File: src/rtl/carry_look_ahead_4bit_core.sv
// carry_look_ahead_4bit_core: registered 4-bit flat carry-look-ahead adder, REG_IN adds an input stage.
// Define CLA_GROUP_PG_EN to add registered group propagate/generate outputs for cascading.
module carry_look_ahead_4bit_core #(
  parameter bit REG_IN = 1'b0
) (
  input  logic       clk,
  input  logic       rst_n,
  input  logic [3:0] a_i,
  input  logic [3:0] b_i,
  input  logic       cin_i,
  input  logic       in_valid_i,
  output logic [3:0] sum_o,
  output logic       cout_o,
  output logic [4:0] out_o,
  output logic       out_valid_o
`ifdef CLA_GROUP_PG_EN
  ,
  output logic       grp_p_o,
  output logic       grp_g_o
`endif
);
  logic [3:0] a_s, b_s;
  logic       cin_s, vld_s;
  generate
    if (REG_IN) begin : g_in_reg
      logic [3:0] a_q, b_q;
      logic       cin_q, vld_q;
      always_ff @(posedge clk or negedge rst_n) begin
        if (!rst_n) begin
          a_q   <= '0;
          b_q   <= '0;
          cin_q <= 1'b0;
          vld_q <= 1'b0;
        end else begin
          a_q   <= a_i;
          b_q   <= b_i;
          cin_q <= cin_i;
          vld_q <= in_valid_i;
        end
      end
      assign a_s   = a_q;
      assign b_s   = b_q;
      assign cin_s = cin_q;
      assign vld_s = vld_q;
    end else begin : g_in_comb
      assign a_s   = a_i;
      assign b_s   = b_i;
      assign cin_s = cin_i;
      assign vld_s = in_valid_i;
    end
  endgenerate
  logic [3:0] g, p;
  logic [4:0] c;
  // Two-level sum-of-products carries: no carry depends on another carry.
  always_comb begin
    g    = a_s & b_s;
    p    = a_s ^ b_s;
    c[0] = cin_s;
    c[1] = g[0] | (p[0] & cin_s);
    c[2] = g[1] | (p[1] & g[0]) | (p[1] & p[0] & cin_s);
    c[3] = g[2] | (p[2] & g[1]) | (p[2] & p[1] & g[0]) | (p[2] & p[1] & p[0] & cin_s);
    c[4] = g[3] | (p[3] & g[2]) | (p[3] & p[2] & g[1]) | (p[3] & p[2] & p[1] & g[0])
         | (p[3] & p[2] & p[1] & p[0] & cin_s);
  end
  logic [3:0] sum_q, sum_d;
  logic       cout_q, cout_d, vld_q;
  assign sum_d  = vld_s ? (p ^ c[3:0]) : sum_q;
  assign cout_d = vld_s ? c[4] : cout_q;
  always_ff @(posedge clk or negedge rst_n) begin
    if (!rst_n) begin
      sum_q  <= '0;
      cout_q <= 1'b0;
      vld_q  <= 1'b0;
    end else begin
      sum_q  <= sum_d;
      cout_q <= cout_d;
      vld_q  <= vld_s;
    end
  end
  assign sum_o       = sum_q;
  assign cout_o      = cout_q;
  assign out_o       = {cout_q, sum_q};
  assign out_valid_o = vld_q;
`ifdef CLA_GROUP_PG_EN
  logic grp_p_q, grp_p_d, grp_g_q, grp_g_d;
  assign grp_p_d = vld_s ? (&p) : grp_p_q;
  assign grp_g_d = vld_s ? (g[3] | (p[3] & g[2]) | (p[3] & p[2] & g[1]) | (p[3] & p[2] & p[1] & g[0])) : grp_g_q;
  always_ff @(posedge clk or negedge rst_n) begin
    if (!rst_n) begin
      grp_p_q <= 1'b0;
      grp_g_q <= 1'b0;
    end else begin
      grp_p_q <= grp_p_d;
      grp_g_q <= grp_g_d;
    end
  end
  assign grp_p_o = grp_p_q;
  assign grp_g_o = grp_g_q;
`endif
endmodule

File: config.mk
export PLATFORM = ihp-sg13g2
export DESIGN_NAME = carry_look_ahead_4bit_core
export DESIGN_NICKNAME = d
export VERILOG_FILES = /design/src/rtl/carry_look_ahead_4bit_core.sv
export SDC_FILE = /design/constraint.sdc
export NUM_CORES = 1
export LEC_CHECK = 0
export BUFFER_PORTS_ARGS = -buffer_cell sg13g2_buf_2
export CAP_MARGIN = 0
export CORE_AREA = 18 18 81 84
export DETAILED_ROUTE_END_ITERATION = 6
export DIE_AREA = 0 0 99 102
export PLACE_DENSITY = 0.47
export SLEW_MARGIN = 40
export SYNTH_ARGS = -nofsm -noshare
export SYNTH_HDL_FRONTEND = slang
export SYNTH_SLANG_ARGS = --single-unit
File: constraint.sdc
create_clock -name clk -period 2.2 [get_ports clk]
set_input_delay 0.44 -clock clk [delete_from_list [all_inputs] [get_ports clk]]
set_output_delay 0.44 -clock clk [all_outputs]
set_load 0.02 [all_outputs]
==> results.sh, run 1 <==
export IMPL_drv_fanout=0
export IMPL_cts_resized_gates=0
export IMPL_grt_max_degree=9
export IMPL_synth_seq_cells=6
export IMPL_synth_seq_area_share=0.4061
export IMPL_maxSlewViolCount=0
export IMPL_cts_setup_buffers=0
export IMPL_worstHoldStart="sum_o[2]$_DFFE_PN0P_"
export IMPL_tap_cells=0
export IMPL_total_power_mw=0.3128
export IMPL_clkSinkCount=6
export IMPL_drcViolationCount=0
export IMPL_area_growth_pct=26.32
export IMPL_finalCritPeriodShare=0.4940
export IMPL_crit_arrival_ns=1.11
export IMPL_syn_nets=60
export IMPL_synthTopCellsByArea="dfrbpq_1, xnor2_1, a21oi_1"
export IMPL_avgSynthCellArea_um2=15.08
export IMPL_final_seq_area_um2=293.9
export IMPL_cts_root_buf="buf_2"
export IMPL_peakVddDrop_uv=1041
export IMPL_rows=17
export IMPL_cts_tree="done"
export IMPL_grt_ovfl_total=0
export IMPL_n_antenna_cell=0
export IMPL_min_period_ns=1.087
export IMPL_wl_per_cell_um=22.04
export IMPL_min_to="sum_o[2]$_DFFE_PN0P_"
export IMPL_postSynthCellCount=48
export IMPL_nets=82
export IMPL_finalSetupTns_ns=0
export IMPL_yosys_cell_count_top_type="xnor2_1"
export IMPL_drtPass1Iterations=2
export IMPL_grt_pass1_wl_mm=2.383
export IMPL_postRouteAntennaNets=0
export IMPL_dieHeight_um=102
export IMPL_die_w_um=99
export IMPL_multiInputGateArea_um2=382.8
export IMPL_p_leak_nw=195.9
export IMPL_required_ns=2.23
export IMPL_drt_iter0_drc=28
export IMPL_synth_ff_type="dfrbpq_1"
export IMPL_r2r_slack_ns=1.76
export IMPL_grt_pass1_vias=400
export IMPL_clk_pin_slew_ns=0.04
export IMPL_fillerInstances=294
export IMPL_worstRegToRegCells=2
export IMPL_via_count=369
export IMPL_antenna_found_initial=0
export IMPL_gp_congestion=0.4968
export IMPL_ys_warnings_count=1
export IMPL_hold_viol_final=0
export IMPL_coreArea_um2=4010
export IMPL_setup_violations_final=0
export IMPL_routed_wl_mm=1.499
export IMPL_clk_insertion_delay_late_ns=0.14
export IMPL_r2r_start="cout_o$_DFFE_PN0P_"
export IMPL_worstHoldPathCells=2
export IMPL_worstMarginPinSlew_ns=0.1625
export IMPL_rsz0062_at_grt="no"
export IMPL_cts_hold_buffers=0
export IMPL_io_pins=23
export IMPL_track_usage=0.02169
export IMPL_crit_path_start_kind="input port"
export IMPL_start_util=0.1805
export IMPL_synth_top_area_cell="dfrbpq_1"
export IMPL_status="finished clean"
export IMPL_timing_fmax_ghz=0.9202
export IMPL_powerDensity_nw_per_um2=342.1
export IMPL_io_buffers=22
export IMPL_clockBufferDepth=2
export IMPL_hold_path_class="register to register"
export IMPL_die_area_um2=10100
export IMPL_crit_fanout=7
export IMPL_finClkSkew_ns=0
export IMPL_ys_top_cells_by_count="xnor2_1, dfrbpq_1, a21oi_1, buf_1, o21ai_1"
export IMPL_critPathCaptureType="register"
export IMPL_worstSetupPathType="input port to register"
export IMPL_ys_types=17
export IMPL_via_per_inst=5.426
export IMPL_place_hpwl_mm=1.282
export IMPL_drive_gt1_frac=0.3676
export IMPL_worst_r2r_endpoint="cout_o$_DFFE_PN0P_"
export IMPL_drv_cap=0
export IMPL_cts_made_buffers=3
export IMPL_htreeDepth=1
export IMPL_netlist_area_leader_share=0.4061
export IMPL_syn_area_um2=723.9
export IMPL_slew_limit_headroom=0.9352
layout make-up:
cell class	instances	area share
multi-input cells	35	0.4187
repair buffers	22	0.2183
clock buffers	3	0.02976
inverters	2	0.01190
flip-flops and latches	6	0.3214
power breakdown:
part | internal (mW) | switching, mW
Sequential | 0.166 | 0.00777
Combinational | 0.0390 | 0.0498
Clock | 0.0267 | 0.0237
state kept, by name, summed over array words and instances (netlist names):
name	flops
out_valid_o	1
cout_o	1
sum_o	4
critical path, cell delays in order:
cell and delay (ns):
buf_2 0.09, or2_1 0.11, a221oi_1 0.15, o21ai_1 0.14, xnor2_1 0.12, a21oi_1 0.07
cells in the final DEF (no fill, tap or decap):
| cell type | netlist | layout |
|---|---|---|
| nand2b_1 | 1 | 1 |
| buf_2 | 0 | 25 |
| inv_1 | 2 | 2 |
| a21oi_1 | 5 | 5 |
| mux2_1 | 2 | 2 |
| nand2_1 | 2 | 2 |
| and2_1 | 1 | 1 |
| nor2_1 | 3 | 3 |
| xor2_1 | 1 | 1 |
| o21ai_1 | 5 | 5 |
| nor3_1 | 1 | 1 |
| a22oi_1 | 2 | 2 |
| a221oi_1 | 1 | 1 |
| or2_1 | 3 | 3 |
| xnor2_1 | 7 | 7 |
| a21o_1 | 1 | 1 |
| dfrbpq_1 | 6 | 6 |
routing by layer:
layer / global-route usage / vias up / routed length, um
Metal5: 0 / - / 0
Metal4: 0 / 0 / 0
Metal3: 0.03976 / 0 / 832
Metal2: 0.04748 / 164 / 667
Metal1: - / 205 / -
cell families after synthesis:
kind of cell / after synthesis / share of synthesized area
muxes: 2 / 0.05013
xor gates and xnor gates: 8 / 0.1604
AOI/OAI and AO/OA: 14 / 0.1929
buffers and inverters: 7 / 0.06517
and+or+nand+nor: 11 / 0.1253
DFF: 6 / 0.4061
stage by stage:
step	area, um^2	std cells	utilization	worst slack, ns	hold WS [ns]
5_1_grt	914.5	68	0.2281	1.021	0.3442
6_report	914.5	68	0.2281	1.113	0.3129
3_5_place_dp	887.2	65	0.2213	0.9561	0.3041
4_1_cts	914.5	68	0.2281	1.108	0.3168
2_1_floorplan	723.9	48	-	1.100	0.3374
3_3_place_gp	887.2	65	0.2213	0.9557	0.3041
worst max path at each step:
stage,start,to,cells after the start
finish,cin_i,sum_o[3]$_DFFE_PN0P_,6
global route,cin_i,cout_o$_DFFE_PN0P_,6
CTS,b_i[0],sum_o[3]$_DFFE_PN0P_,6
detailed placement,b_i[0],cout_o$_DFFE_PN0P_,6
global placement,cin_i,sum_o[3]$_DFFE_PN0P_,6
floorplan,b_i[0],sum_o[3]$_DFFE_PN0P_,5
No activity file was read; power rests on OpenSTA's default activity.
==> run 2, diff against run 1 <==
==> constraint.sdc (replaced) <==
create_clock -name clk -period 1 [get_ports clk]
set_input_delay 0.2 -clock clk [delete_from_list [all_inputs] [get_ports clk]]
set_output_delay 0.2 -clock clk [all_outputs]
set_load 0.02 [all_outputs]
==> run 2 against run 1 <==
- via count grew 1.4%
- non-clock buffer count grew 6
- cell count grew 8.8%
- largest cell class unchanged
==> results.sh, run 2 (synthesis results as in run 1) <==
export IMPL_critPathCaptureType="register"
export IMPL_rows=17
export IMPL_final_cells=74
export IMPL_path_buf_inv=1
export IMPL_crit_arrival_ns=0.88
export IMPL_grt_pass1_vias=403
export IMPL_drt_metal2_wl_um=756
export IMPL_p_clk_frac=0.164
export IMPL_area_growth_pct=33.08
export IMPL_postRouteAntennaNets=0
export IMPL_p_switching_mw=0.1782
export IMPL_routed_wl_mm=1.542
export IMPL_critical_path_top_delay_family="compound AO/OA/AOI/OAI gates"
export IMPL_drt_iter0_drc=11
export IMPL_critPathSlowestCell="a221oi_1"
export IMPL_drive_gt1_frac=0.3784
export IMPL_dr_max_layer_used="Metal3"
export IMPL_cts_resized_gates=0
export IMPL_cts_made_buffers=3
export IMPL_timing_fmax_ghz=1.178
export IMPL_metal4WireLength_um=0
export IMPL_p_leak_nw=194.8
export IMPL_clkSinkCount=6
export IMPL_cts_tree="done"
export IMPL_htreeDepth=1
export IMPL_track_usage=0.02284
export IMPL_slowest_delay_ns=0.16
export IMPL_largest_register_ffs=4
export IMPL_die_w_um=99
export IMPL_finClkSkew_ns=0
export IMPL_grt_ovfl_total=0
export IMPL_status="finished clean"
export IMPL_powerDensity_nw_per_um2=718.4
export IMPL_cts_root_buf="buf_2"
export IMPL_hold_viol_final=0
export IMPL_power_internal_mw=0.5138
export IMPL_clk_pin_slew_ns=0.04
export IMPL_dieHeight_um=102
export IMPL_clockBufferDepth=2
export IMPL_io_buffers=22
export IMPL_dp_cells=71
export IMPL_combPwrFrac=0.287
export IMPL_finish_utilization=0.2403
export IMPL_cts_setup_buffers=0
export IMPL_fin_area_um2=963.4
export IMPL_via_count=374
export IMPL_switching_share=0.2574
export IMPL_via_per_inst=5.054
export IMPL_tap_cells=0
export IMPL_setup_violations_final=0
export IMPL_setup_slack_ns=0.1511
export IMPL_pre_cts_slack_ns=-0.004577
export IMPL_grt_max_degree=9
export IMPL_min_period_ns=0.8489
export IMPL_drtPass1Iterations=3
export IMPL_fillerInstances=286
export IMPL_hold_path_class="input port to register"
export IMPL_required_ns=1.03
export IMPL_coreArea_um2=4010
export IMPL_gp_congestion=0.4822
export IMPL_total_power_mw=0.6921
export IMPL_io_pins=23
export IMPL_grt_pass1_wl_mm=2.412
export IMPL_slew_limit_headroom=0.9274
export IMPL_cts_hold_buffers=0
export IMPL_crit_fanout=5
export IMPL_n_antenna_cell=0
export IMPL_crit_path_start_kind="input port"
export IMPL_layout_commonest_cell="buf_2"
export IMPL_drcViolationCount=0
export IMPL_antenna_found_initial=0
export IMPL_place_hpwl_mm=1.318
export IMPL_start_util=0.1805
export IMPL_maxSlewViolCount=0
export IMPL_nets=88
export IMPL_rsz0062_at_grt="no"
export IMPL_finalCritPeriodShare=0.8489
export IMPL_final_cell_mix="buf_2, xnor2_1, dfrbpq_1"
export IMPL_drv_cap=0
export IMPL_crit_chain="buf_2, or2_1, a221oi_1, o21ai_1, xnor2_1, a21oi_1"
export IMPL_place_area_um2=936.2
export IMPL_worstSetupPathType="input port to register"
export IMPL_clk_insertion_delay_late_ns=0.15
export IMPL_die_area_um2=10100
export IMPL_wl_metal3_um=785
export IMPL_seq_power_share=0.549
export IMPL_peakVddDrop_uv=840.8
export IMPL_drv_fanout=0
export IMPL_worstMarginPinSlew_ns=0.1822
export IMPL_wl_per_cell_um=20.84
-- run 2: through the flow --
| step | hold slack, ns | setup TNS (ns) |
|---|---|---|
| 5_1_grt | 0.1985 | 0 |
| 6_report | 0.2005 | 0 |
| 3_3_place_gp | 0.3051 | 0 |
| 3_5_place_dp | 0.3026 | -0.004577 |
| 4_1_cts | 0.2028 | 0 |
| 2_1_floorplan | 0.2322 | 0 |
-- run 2: cell type report --
cell class,instances,area [um^2],area share
timing repair buffer,28,248.6,0.2580
multi-input combinational,35,382.8,0.3974
sequential,6,293.9,0.3051
inverter,2,10.89,0.01130
clock buffer,3,27.22,0.02825
-- run 2: power by group through the flow --
stage	combinational (mW)	sequential [mW]	clock, mW
after floorplan	0.0928	0.403	0
after global placement	0.201	0.382	0
after detailed placement	0.201	0.384	0
after CTS	0.201	0.381	0.114
after global routing	0.217	0.385	0.124
final	0.199	0.380	0.114
-- run 2: path summary, 6_finish.rpt --
kind	from	to	slack, ns	cells after the start
worst min register to register	cout_o$_DFFE_PN0P_	cout_o$_DFFE_PN0P_	0.31	2
worst min-delay path	in_valid_i	out_valid_o$_DFF_PN0_	0.20	1
worst max-delay path	cin_i	sum_o[3]$_DFFE_PN0P_	0.15	6
max in group asynchronous	rst_n	cout_o$_DFFE_PN0P_	0.70	1
worst max register to register	cout_o$_DFFE_PN0P_	cout_o$_DFFE_PN0P_	0.58	2
min in group asynchronous	rst_n	sum_o[1]$_DFFE_PN0P_	0.28	1
-- run 2: layer usage --
metal / vias up / global-route usage
Metal5: - / 0
Metal4: 0 / 0
Metal3: 0 / 0.03679
Metal2: 157 / 0.05642
Metal1: 217 / -
-- run 2: worst register-to-register path, stage delays in order (launching register included) --
cell	delay, ns
dfrbpq_1	0.19
inv_1	0.04
a22oi_1	0.07
